**src/rtl/psk_pkg.sv**
```systemverilog
// Shared definitions for the PSK modulator: mode encoding, FSM states and the
// default constellation amplitude.
package psk_pkg;

    typedef enum logic {
        MODE_BPSK = 1'b0,
        MODE_QPSK = 1'b1
    } mode_t;

    typedef enum logic {
        IDLE = 1'b0,
        SEND = 1'b1
    } state_t;

    localparam int DEFAULT_AMP = 8192;

endpackage

```
**src/rtl/psk_symbol_map.sv**
```systemverilog
// Combinational constellation mapper: two bits (b_hi, b_lo) to signed I/Q.
// In BPSK only b_hi is used and drives both rails identically.
module psk_symbol_map
    import psk_pkg::*;
#(
    parameter int WIDTH = 16,
    parameter int AMP   = DEFAULT_AMP
) (
    input  logic                    mode,
    input  logic [1:0]              bits,
    output logic signed [WIDTH-1:0] i_sym,
    output logic signed [WIDTH-1:0] q_sym
);

    localparam logic signed [WIDTH-1:0] POS = WIDTH'(AMP);
    localparam logic signed [WIDTH-1:0] NEG = -POS;

    logic q_bit;

    always_comb begin
        q_bit = (mode == MODE_QPSK) ? bits[0] : bits[1];
        i_sym = bits[1] ? NEG : POS;
        q_sym = q_bit ? NEG : POS;
    end

endmodule

```
**src/rtl/psk_modulator.sv**
```systemverilog
// Byte-stream BPSK/QPSK modulator: each accepted byte becomes 8 (BPSK) or
// 4 (QPSK) symbols, MSB first, each held SPS cycles on registered I/Q outputs.
module psk_modulator
    import psk_pkg::*;
#(
    parameter int WIDTH = 16,
    parameter int SPS   = 4,
    parameter int AMP   = DEFAULT_AMP
) (
    input  logic                    clk,
    input  logic                    rst,
    input  logic                    mode,
    input  logic [7:0]              s_tdata,
    input  logic                    s_tvalid,
    output logic                    s_tready,
    output logic signed [WIDTH-1:0] I_tdata,
    output logic                    I_tvalid,
    output logic signed [WIDTH-1:0] Q_tdata,
    output logic                    Q_tvalid,
    output logic                    busy
);

    localparam int CW = (SPS > 1) ? $clog2(SPS) : 1;
    localparam logic [CW-1:0] SAMPLE_LAST = CW'(SPS - 1);

    state_t                  state;
    logic [CW-1:0]           sample_cnt;
    logic [2:0]              sym_cnt;
    logic [7:0]              shift_reg;
    logic                    mode_reg;

    logic                    accept;
    logic                    sample_last;
    logic                    sym_last;
    logic [2:0]              sym_max;
    logic [7:0]              shift_next;
    logic                    map_mode;
    logic [1:0]              map_bits;
    logic signed [WIDTH-1:0] map_i;
    logic signed [WIDTH-1:0] map_q;

    // One mapper serves both a freshly accepted byte and the next symbol of the current one.
    always_comb begin
        accept      = s_tvalid && s_tready;
        sample_last = (sample_cnt == SAMPLE_LAST);
        sym_max     = (mode_reg == MODE_QPSK) ? 3'd3 : 3'd7;
        sym_last    = (sym_cnt == sym_max);
        shift_next  = (mode_reg == MODE_QPSK) ? {shift_reg[5:0], 2'b00}
                                              : {shift_reg[6:0], 1'b0};
        map_mode    = accept ? mode : mode_reg;
        map_bits    = accept ? s_tdata[7:6] : shift_next[7:6];
    end

    psk_symbol_map #(
        .WIDTH (WIDTH),
        .AMP   (AMP)
    ) u_map (
        .mode  (map_mode),
        .bits  (map_bits),
        .i_sym (map_i),
        .q_sym (map_q)
    );

    always_ff @(posedge clk or negedge rst) begin
        if (!rst) begin
            state      <= IDLE;
            sample_cnt <= '0;
            sym_cnt    <= '0;
            shift_reg  <= '0;
            mode_reg   <= 1'b0;
            I_tdata    <= '0;
            Q_tdata    <= '0;
            I_tvalid   <= 1'b0;
            Q_tvalid   <= 1'b0;
            busy       <= 1'b0;
            s_tready   <= 1'b0;
        end else if (accept) begin
            state      <= SEND;
            mode_reg   <= mode;
            shift_reg  <= s_tdata;
            sample_cnt <= '0;
            sym_cnt    <= '0;
            I_tdata    <= map_i;
            Q_tdata    <= map_q;
            I_tvalid   <= 1'b1;
            Q_tvalid   <= 1'b1;
            busy       <= 1'b1;
            s_tready   <= 1'b0;
        end else if (state == IDLE) begin
            s_tready <= 1'b1;
        end else if (!sample_last) begin
            sample_cnt <= sample_cnt + CW'(1);
            s_tready   <= ((sample_cnt + CW'(1)) == SAMPLE_LAST) && sym_last;
        end else if (!sym_last) begin
            sample_cnt <= '0;
            sym_cnt    <= sym_cnt + 3'd1;
            shift_reg  <= shift_next;
            I_tdata    <= map_i;
            Q_tdata    <= map_q;
            s_tready   <= (SPS == 1) && ((sym_cnt + 3'd1) == sym_max);
        end else begin
            // Underflow: last sample sent and nothing offered.
            state      <= IDLE;
            sample_cnt <= '0;
            sym_cnt    <= '0;
            I_tdata    <= '0;
            Q_tdata    <= '0;
            I_tvalid   <= 1'b0;
            Q_tvalid   <= 1'b0;
            busy       <= 1'b0;
            s_tready   <= 1'b1;
        end
    end

endmodule

```
**config.mk**
```make
export PLATFORM = asap7
export DESIGN_NAME = psk_modulator
export DESIGN_NICKNAME = d
export VERILOG_FILES = /design/src/rtl/psk_pkg.sv /design/src/rtl/psk_symbol_map.sv /design/src/rtl/psk_modulator.sv
export SDC_FILE = /design/constraint.sdc
export NUM_CORES = 1
export LEC_CHECK = 0
export ABC_AREA = 1
export BUFFER_PORTS_ARGS = -buffer_cell BUFx4_ASAP7_75t_R
export CAP_MARGIN = 20
export CORE_MARGIN = 1.5
export CORE_UTILIZATION = 40
export CORNER = WC
export DETAILED_ROUTE_END_ITERATION = 8
export MAX_ROUTING_LAYER = M5
export PLACE_DENSITY = 0.66
export SYNTH_ARGS = -nofsm -noshare
export SYNTH_HDL_FRONTEND = slang
export SYNTH_SLANG_ARGS = --single-unit
export TNS_END_PERCENT = 1
```
**constraint.sdc**
```tcl
# times in ps, capacitances in fF
create_clock -name clk -period 420 [get_ports clk]
set_clock_uncertainty 15 [all_clocks]
set_input_delay 42 -clock clk [delete_from_list [all_inputs] [get_ports clk]]
set_output_delay 42 -clock clk [all_outputs]
set_load 1 [all_outputs]
```
[Word level (Yosys, flattened, before mapping)]
Index checks and enable logic that the tools add are counted.
Cells by class
  $add $sub $neg: 2
  $mul: 0
  divide/modulo/power cells: 0
  $lt $le $gt $ge: 0
  equality and inequality tests: 4
  shift operators: 0
  multiplexer cells: 38
  bitwise operators: 0
  reductions and logical operators: 8
Operator list (count)
  $mux W16: 10
  $mux W7: 4
  $mux W3: 5
  $mux W1: 14
  $mux W2: 4
  $mux W8: 1
  $reduce_and A3 Y1: 2
  $reduce_bool A2 Y1: 3
  $eq A2 B2 Y1 const B: 2
  $add A3 B1 Y3 const B: 1
  $eq A3 B3 Y1: 1
  $add A2 B1 Y2 const B: 1
  $logic_and A1 B1 Y1: 2
  $ne A2 B2 Y1 const B: 1
  $reduce_and A2 Y1: 1
Word-level totals
  flip-flop bits (word level): 48
  bits in latches: 0
  memory bits (writable): 0
  ROM bits: 0
  bits of input ports: 12
  output and inout bits: 36
  memories kept: 0

[Logic depth before layout (Yosys ltp)]
Gate-level depths: netlist (run 1).
  depth after elaboration: 8
  gate-level depth with buffers: 8
  gate-level depth less buffers: 7

[Hierarchy]
From an unflattened synthesis (run 1), not the netlist that was laid out.
Unflattened totals
  cells, all modules: 327
  area total of the unflattened synthesis: 41.451 µm²
By module, submodules not included
  psk_modulator: times used 1, cells an instance 289, area each 38.593 µm², sequential area each 18.196 µm²
  psk_symbol_map: times used 1, cells an instance 38, area each 2.858 µm², sequential area each 0.000 µm²

[Worst setup path after synthesis (run 1)]
Ideal clock, no wire load.
  path type: register to register
  from: reg mode_reg
  to: reg shift_reg[1]
  setup time: 38.8 ps
  data arrival time: 333.0 ps
  data required time: 366.2 ps
  slack: 33.2 ps
  cell stages (with the launch flop): 8
  buffers on the path: 2
  path through: DFFASRHQNx1 > BUFx12f > NAND2x1 > AOI21x1 > OAI21x1 > BUFx12f > NAND2x2 > OAI21x1
On the way
  cells in the longest elaborated chain, start to end: 5
  elaborated cells on any way between the ends: 9
  classes of those cells: eq/ne: 2; mux: 6; reduce/logical: 1
RTL lines
  from (decl): RTL line psk_modulator.sv:30  | logic mode_reg;
  from (signal assigned): RTL line psk_modulator.sv:79  | mode_reg <= mode;
  branches (longest 5 deep; another with $mux W3)
  to (signal assigned): RTL line psk_modulator.sv:80  | shift_reg <= s_tdata;
  to (signal assigned): RTL line psk_modulator.sv:97  | shift_reg <= shift_next;
  to (decl): RTL line psk_modulator.sv:29  | logic [7:0] shift_reg;
Parallel ways; which one is timed is not known. The select of a mux whose other input is x is not followed.
A chain may end at the register's enable or synchronous reset.

[Worst setup path after layout (run 1)]
  from: reg mode_reg
  to: reg shift_reg[3]
Same word-level chain as after synthesis.

==> results of run 1 <==
==> worst max path at each step <==
| stage | slack, ps | from | cells past startpoint | endpoint |
|---|---|---|---|---|
| after floorplan | 33 | mode_reg$_DFF_PN0_ | 7 | shift_reg[1]$_DFFE_PN0P_ |
| after global placement | 37 | mode_reg$_DFF_PN0_ | 6 | shift_reg[3]$_DFFE_PN0P_ |
| after detailed placement | 32 | mode_reg$_DFF_PN0_ | 6 | shift_reg[3]$_DFFE_PN0P_ |
| after CTS | 19 | mode_reg$_DFF_PN0_ | 6 | shift_reg[3]$_DFFE_PN0P_ |
| after global routing | 6 | s_tready$_DFF_PN0_ | 7 | shift_reg[4]$_DFFE_PN0P_ |
| final | 23 | mode_reg$_DFF_PN0_ | 6 | shift_reg[3]$_DFFE_PN0P_ |
==> routing by layer <==
layer | global-route usage (%) | routed length [µm] | vias up
M1 | - | - | 485
M2 | 8.92 | 121 | 623
M3 | 8.55 | 162 | 78
M4 | 1.77 | 24 | 35
M5 | 3.02 | 36 | 0
M6 | - | 0 | 0
M7 | - | 0 | -
==> worst max-delay path, delay by kind of cell (launching register included) <==
| family | cells | cell delay, ps |
|---|---|---|
| AO/OA/AOI/OAI | 3 | 70 |
| AND/OR/NAND/NOR | 2 | 73 |
| buffers and inverters | 1 | 57 |
| flip-flops | 1 | 152 |
==> synth_stat cells <==
cell type	count	area, µm²
AND2x2	7	0.612
AO21x1	11	0.962
AO21x2	1	0.102
AOI21x1	10	1.17
AOI22x1	1	0.146
BUFx12f	2	0.525
BUFx2	31	2.26
BUFx3	2	0.175
DFFASRHQNx1	19	7.20
INVx1	21	0.919
INVx11	1	0.190
INVx2	1	0.0583
INVx3	1	0.0729
NAND2x1	9	0.787
NAND2x2	5	0.729
NOR2x1	15	1.31
OA21x2	5	0.510
OAI21x1	9	1.05
OAI22x1	2	0.292
OR2x2	1	0.0875
TIEHIx1	1	0.0437
TIELOx1	1	0.0437
==> cell usage in the layout (no fill, tap or decap), types with 2 or more instances in the layout <==
| cell | netlist | final |
|---|---|---|
| AND2x2 | 7 | 7 |
| AO21x1 | 11 | 11 |
| AOI21x1 | 10 | 10 |
| BUFx2 | 31 | 9 |
| BUFx4 | 0 | 21 |
| DFFASRHQNx1 | 19 | 19 |
| INVx1 | 21 | 21 |
| NAND2x1 | 9 | 9 |
| NAND2x2 | 5 | 5 |
| NOR2x1 | 15 | 15 |
| OA21x2 | 5 | 5 |
| OAI21x1 | 9 | 9 |
| OAI22x1 | 2 | 2 |
| TIEHIx1 | 1 | 19 |
| TIELOx1 | 1 | 26 |
==> power groups by stage <==
stage | Clock, mW | Combinational (mW) | Sequential (mW)
4_1_cts | 0.0217 | 0.184 | 0.0924
5_1_grt | 0.0228 | 0.193 | 0.0937
3_5_place_dp | 0 | 0.183 | 0.0938
6_report | 0.0209 | 0.182 | 0.0920
2_1_floorplan | 0 | 0.167 | 0.0895
3_3_place_gp | 0 | 0.181 | 0.0932
==> cell type report <==
class / instances / area [µm²] / area share (%)
Tap cell: 50 / 1.46 / 6.42
Sequential cell: 19 / 7.20 / 31.7
Inverter: 24 / 1.24 / 5.46
Clock inverter: 1 / 0.0875 / 0.385
Timing Repair Buffer: 29 / 2.78 / 12.3
Multi-Input combinational cell: 76 / 7.76 / 34.1
Clock buffer: 3 / 0.219 / 0.963
Tie cell: 45 / 1.97 / 8.66
==> logic make-up (layout without fill, tap and decap cells) <==
| logic type | Yosys count | count (layout) |
|---|---|---|
| AOI/OAI and AO/OA | 39 | 39 |
| and+or+nand+nor | 37 | 37 |
| buffers and inverters | 59 | 57 |
| other | 2 | 45 |
| DFF | 19 | 19 |
==> impl_metrics.toml, run 1 <==
[run_status]
status = "completed"

[clocking]
cts_resized = 0
cts_setup_buffers = 0
cts_buffers = 3
path_clk_slew_ps = 58
cts_tree = "built"
clkLatencyLatePin_ps = 70
clock_path_buffers = 2
cts.sinks = 19
cts_root_buffer = "BUFx2"
holdBufCountCts = 4
ctsHtreeMaxLevel = 1

[floorplan]
rows = 25
start_util_pct = 41.3
die_y_um = 9.94
core_area_um2 = 46.7
top_level_ports = 48
die_w_um = 9.94
die-area_um2 = 98.7

[sta]
finalWorstSetupSlack_ps = 22.9
worstMarginPinSlew_ps = 130
drv_slew = 0
timing.final.crit_share_pct = 94.6
period_needed_ps = 397
setup_tns_ps = 0
hold_viol = 0
setup_viol = 0
relSlewSlack_pct = 59.5
finalHoldWorstSlack_ps = 12.6
rsz0062_at_grt = "false"
timing.fmax_mhz = 2520

[pwr]
pwr-share-seq_pct = 31.2
ir_worst_vdd_v = 0.00240
p_sw_mw = 0.129
pwr-share-comb_pct = 61.7
p_clk_share_pct = 7.1
switching_share_pct = 43.6
power_density_nw_per_um2 = 13000
finalPower_mw = 0.295
p_leak_nw = 202
internal_power_mw = 0.166

[yosys]
ys_ff_latch = 19
syn_inst = 156
synth_cell_type_count = 22
syn_area_um2 = 19.2
synth_area_per_cell_um2 = 0.123
synthAdderAreaFrac_pct = 0
synth_sequential_area_ratio_pct = 37.4
yosys_warnings = 1
synth_comb_area_leader = "compound AO/OA/AOI/OAI gates"
synth_compound_gate_area_share_pct = 22.0
synth-simple-area-share_pct = 18.3
synth_xor_area_share_pct = 0

[setup_path]
crit_top_cell = "AOI21x1"
crit_slowest_cell = "DFFASRHQNx1"
reg2reg_to = "shift_reg[3]$_DFFE_PN0P_"
cpPeakStageDelay_ps = 152
rr_startpoint = "mode_reg$_DFF_PN0_"
path_cells = "NAND2x1 -> AOI21x1 -> OAI21x1 -> BUFx5 -> NOR2x1 -> AOI21x1"
critical_path_arrival_ps = 423
required_ps = 446
reg2reg_depth = 6
worstSetupEndpointType = "flip-flop"
reg2reg_slack_ps = 23
path_class = "flip-flop to flip-flop"
crit_path_max_fanout = 15
startpoint_type = "flip-flop"

[final_layout]
n_antenna_cell = 0
largest_reg_flops = 7
final_nets = 210
drive_above_1_share_pct = 27.9
fill_cells = 286
postLayoutCoreUtil_pct = 48.7
fin_cells = 247
design_area_um2 = 22.7
area_growth_pct = 18.0

[worst_hold_path]
hp-class = "primary input to flip-flop"
hold_depth = 4
min_to = "shift_reg[2]$_DFFE_PN0P_"
worstHoldStart = "s_tdata[2]"

[drt]
vias = 1221
finalWirelength_um = 344
wl_per_cell_um = 1.39
drcViolationCount = 0
drtAntennaViolNets = 0
first_pass_iters = 2
drt-vias-per-instance = 4.94
drtIter0Drc = 21

[placement]
dpl.hpwl_um = 291
placed_area_um2 = 22.1
portBuffers = 21
gp_congestion = 0.561
post-place-ws_ps = 31.6
dpl.cell_count = 239

[global_routing]
grt_pass1_vias = 1264
grt_max_degree = 20
grt_pass1_wl_um = 574
grt.overflow.total = 0
grt.total_usage_pct = 5.88

[flow_run]
cap_violations = 0
No activity file was read; power rests on OpenSTA's default activity.
==> inputs of run 2 (changes only) <==
--- a/config.mk
+++ b/config.mk
@@ -5,7 +5,7 @@
 export SDC_FILE = /design/constraint.sdc
 export NUM_CORES = 1
 export LEC_CHECK = 0
-export ABC_AREA = 1
+export ABC_AREA = 0
 export BUFFER_PORTS_ARGS = -buffer_cell BUFx4_ASAP7_75t_R
 export CAP_MARGIN = 20
 export CORE_MARGIN = 1.5
@@ -14,6 +14,7 @@
 export DETAILED_ROUTE_END_ITERATION = 8
 export MAX_ROUTING_LAYER = M5
 export PLACE_DENSITY = 0.66
+export REMOVE_ABC_BUFFERS = 1
 export SYNTH_ARGS = -nofsm -noshare
 export SYNTH_HDL_FRONTEND = slang
 export SYNTH_SLANG_ARGS = --single-unit
==> run 2 against run 1 <==
  * Worst hold slack gained 2.7 ps
  * Design area decreased by 0.32%
  * Via count rose by 8.9%
  * Critical endpoint is now shift_reg[0]$_DFFE_PN0P_
==> impl_metrics.toml, run 2 <==
[yosys]
syn_area_um2 = 18.9
ys_top_cells_by_count = "BUFx2, DFFASRHQNx1, INVx1"
yosys_warnings = 1
synthFlopType = "DFFASRHQNx1"
yosysMostFrequentCell = "BUFx2"
ys_ff_latch = 19
syn_inst = 148
synth_area_per_cell_um2 = 0.127
synth_sequential_area_ratio_pct = 38.2
async_flop_share_pct = 100
synth_top_area_share_pct = 38.2
synth_top_cells_by_area = "DFFASRHQNx1, BUFx2, OA21x2"
yosysTopAreaCell = "DFFASRHQNx1"
synth_cell_type_count = 29

[placement]
dpl.hpwl_um = 311
portBuffers = 21
dpl.cell_count = 232
gp_congestion = 0.531

[final_layout]
mostFrequentLayoutCells = "TIELOx1, BUFx4, DFFASRHQNx1, TIEHIx1, INVx1"
mostFrequentLayoutCell = "TIELOx1"
fin_cells = 239
largest_reg_flops = 7
final_nets = 204
drive_above_1_share_pct = 35.1
area_growth_pct = 20.1
n_antenna_cell = 0
fill_cells = 245

[sta]
worstMarginPinSlew_ps = 134
hold_viol = 0
timing.fmax_mhz = 2600
period_needed_ps = 385
timing.final.crit_share_pct = 91.7
finalHoldWorstSlack_ps = 15.3
relSlewSlack_pct = 58.1
setup_viol = 0
setup_tns_ps = 0
drv_slew = 0
rsz0062_at_grt = "false"

[clocking]
cts_tree = "built"
clkLatencyLatePin_ps = 69
holdBufCountCts = 3
ctsHtreeMaxLevel = 1
cts_root_buffer = "BUFx2"
cts.sinks = 19
path_clk_slew_ps = 49
cts_setup_buffers = 0
cts_buffers = 3
cts_resized = 0
clock_path_buffers = 2

[floorplan]
die_y_um = 9.87
die-area_um2 = 97.3
start_util_pct = 42.8
top_level_ports = 48
rows = 24
core_area_um2 = 44.1
die_w_um = 9.87

[worst_hold_path]
worstHoldStart = "mode"
hold_depth = 3
min_to = "mode_reg$_DFF_PN0_"
hp-class = "primary input to flip-flop"

[drt]
first_pass_iters = 3
drt-vias-per-instance = 5.56
wl_per_cell_um = 1.65
m4WireLength_um = 29
drtAntennaViolNets = 0
drt-m2-wl_um = 162
drtIter0Drc = 37
dr_wl_m3_um = 166
finalWirelength_um = 394
drcViolationCount = 0
routed.top_layer = "M5"
vias = 1330

[pwr]
pwr-share-comb_pct = 60.4
p_sw_mw = 0.104
switching_share_pct = 38.5
p_clk_share_pct = 7.5
pwr-share-seq_pct = 32.1
ir_worst_vdd_v = 0.00233
power_density_nw_per_um2 = 12000
internal_power_mw = 0.166
p_leak_nw = 205

[setup_path]
critical_path_arrival_ps = 414
rr_startpoint = "state$_DFF_PN0_"
reg2reg_depth = 4
required_ps = 449
reg2reg_to = "shift_reg[0]$_DFFE_PN0P_"
startpoint_type = "flip-flop"
worstSetupEndpointType = "flip-flop"
path_class = "flip-flop to flip-flop"
reg2reg_slack_ps = 35
crit_path_max_fanout = 10

[global_routing]
grt_pass1_wl_um = 619
grt.total_usage_pct = 6.53
grt_max_degree = 20
grt.overflow.total = 0
grt_pass1_vias = 1268

[run_status]
status = "completed"

[flow_run]
cap_violations = 0
==> run 2: kinds of logic (layout without fill, tap and decap cells) <==
kind of cell | after synthesis | count (layout) | synth area share (%)
simple gates | 34 | 34 | 17.8
buf+inv | 52 | 52 | 18.2
other cells | 2 | 45 | 0.464
compound gates | 38 | 38 | 22.7
flops | 19 | 19 | 38.2
xor+xnor | 3 | 3 | 2.63
==> run 2: power by group through the flow <==
stage               combinational (mW)  sequential, mW  clock (mW)
global placement                 0.162          0.0877           0
detailed placement               0.163          0.0882           0
floorplan                        0.117          0.0950           0
finish                           0.164          0.0869      0.0204
global route                     0.172          0.0883      0.0219
CTS                              0.164          0.0870      0.0205
==> run 2: how the worst max path moves through the flow <==
stage,start,end,slack (ps)
global placement,sample_cnt[0]$_DFFE_PN0P_,shift_reg[0]$_DFFE_PN0P_,47
detailed placement,sample_cnt[0]$_DFFE_PN0P_,shift_reg[0]$_DFFE_PN0P_,40
global route,state$_DFF_PN0_,shift_reg[0]$_DFFE_PN0P_,18
finish,state$_DFF_PN0_,shift_reg[0]$_DFFE_PN0P_,35
CTS,sample_cnt[0]$_DFFE_PN0P_,shift_reg[0]$_DFFE_PN0P_,36
floorplan,s_tready$_DFF_PN0_,shift_reg[0]$_DFFE_PN0P_,26
==> run 2: metal layers <==
layer  GRT usage [%]  vias up
M3              8.14       76
M7                 -        -
M1                 -      503
M4              1.73       23
M5              3.36        0
M6                 -        0
M2              11.7      728
==> run 2: cell type report <==
| class | count | area, µm² | area share [%] |
|---|---|---|---|
| Clock buffer | 4 | 0.292 | 1.29 |
| Inverter | 16 | 0.700 | 3.09 |
| Multi-Input combinational cell | 75 | 8.14 | 35.9 |
| Sequential cell | 19 | 7.20 | 31.8 |
| Tap cell | 48 | 1.40 | 6.18 |
| Tie cell | 45 | 1.97 | 8.69 |
| Timing Repair Buffer | 32 | 2.95 | 13.0 |
==> run 2: worst max-delay path, cell delays in order (launching register included) <==
cell         delay [ps]
DFFASRHQNx1         113
NOR3x2               41
AO21x1               79
NAND2x2              60
AO32x1               51
==> run 2: through the flow <==
stage	area, µm²	utilization [%]	total power, mW	worst slack, ps
after floorplan	18.0	-	0.212	26.5
after global placement	22.1	50.2	0.250	47.4
after detailed placement	22.1	50.2	0.252	39.8
after CTS	22.6	51.4	0.272	35.6
after global routing	22.6	51.4	0.283	18.5
final	22.6	51.4	0.271	34.7
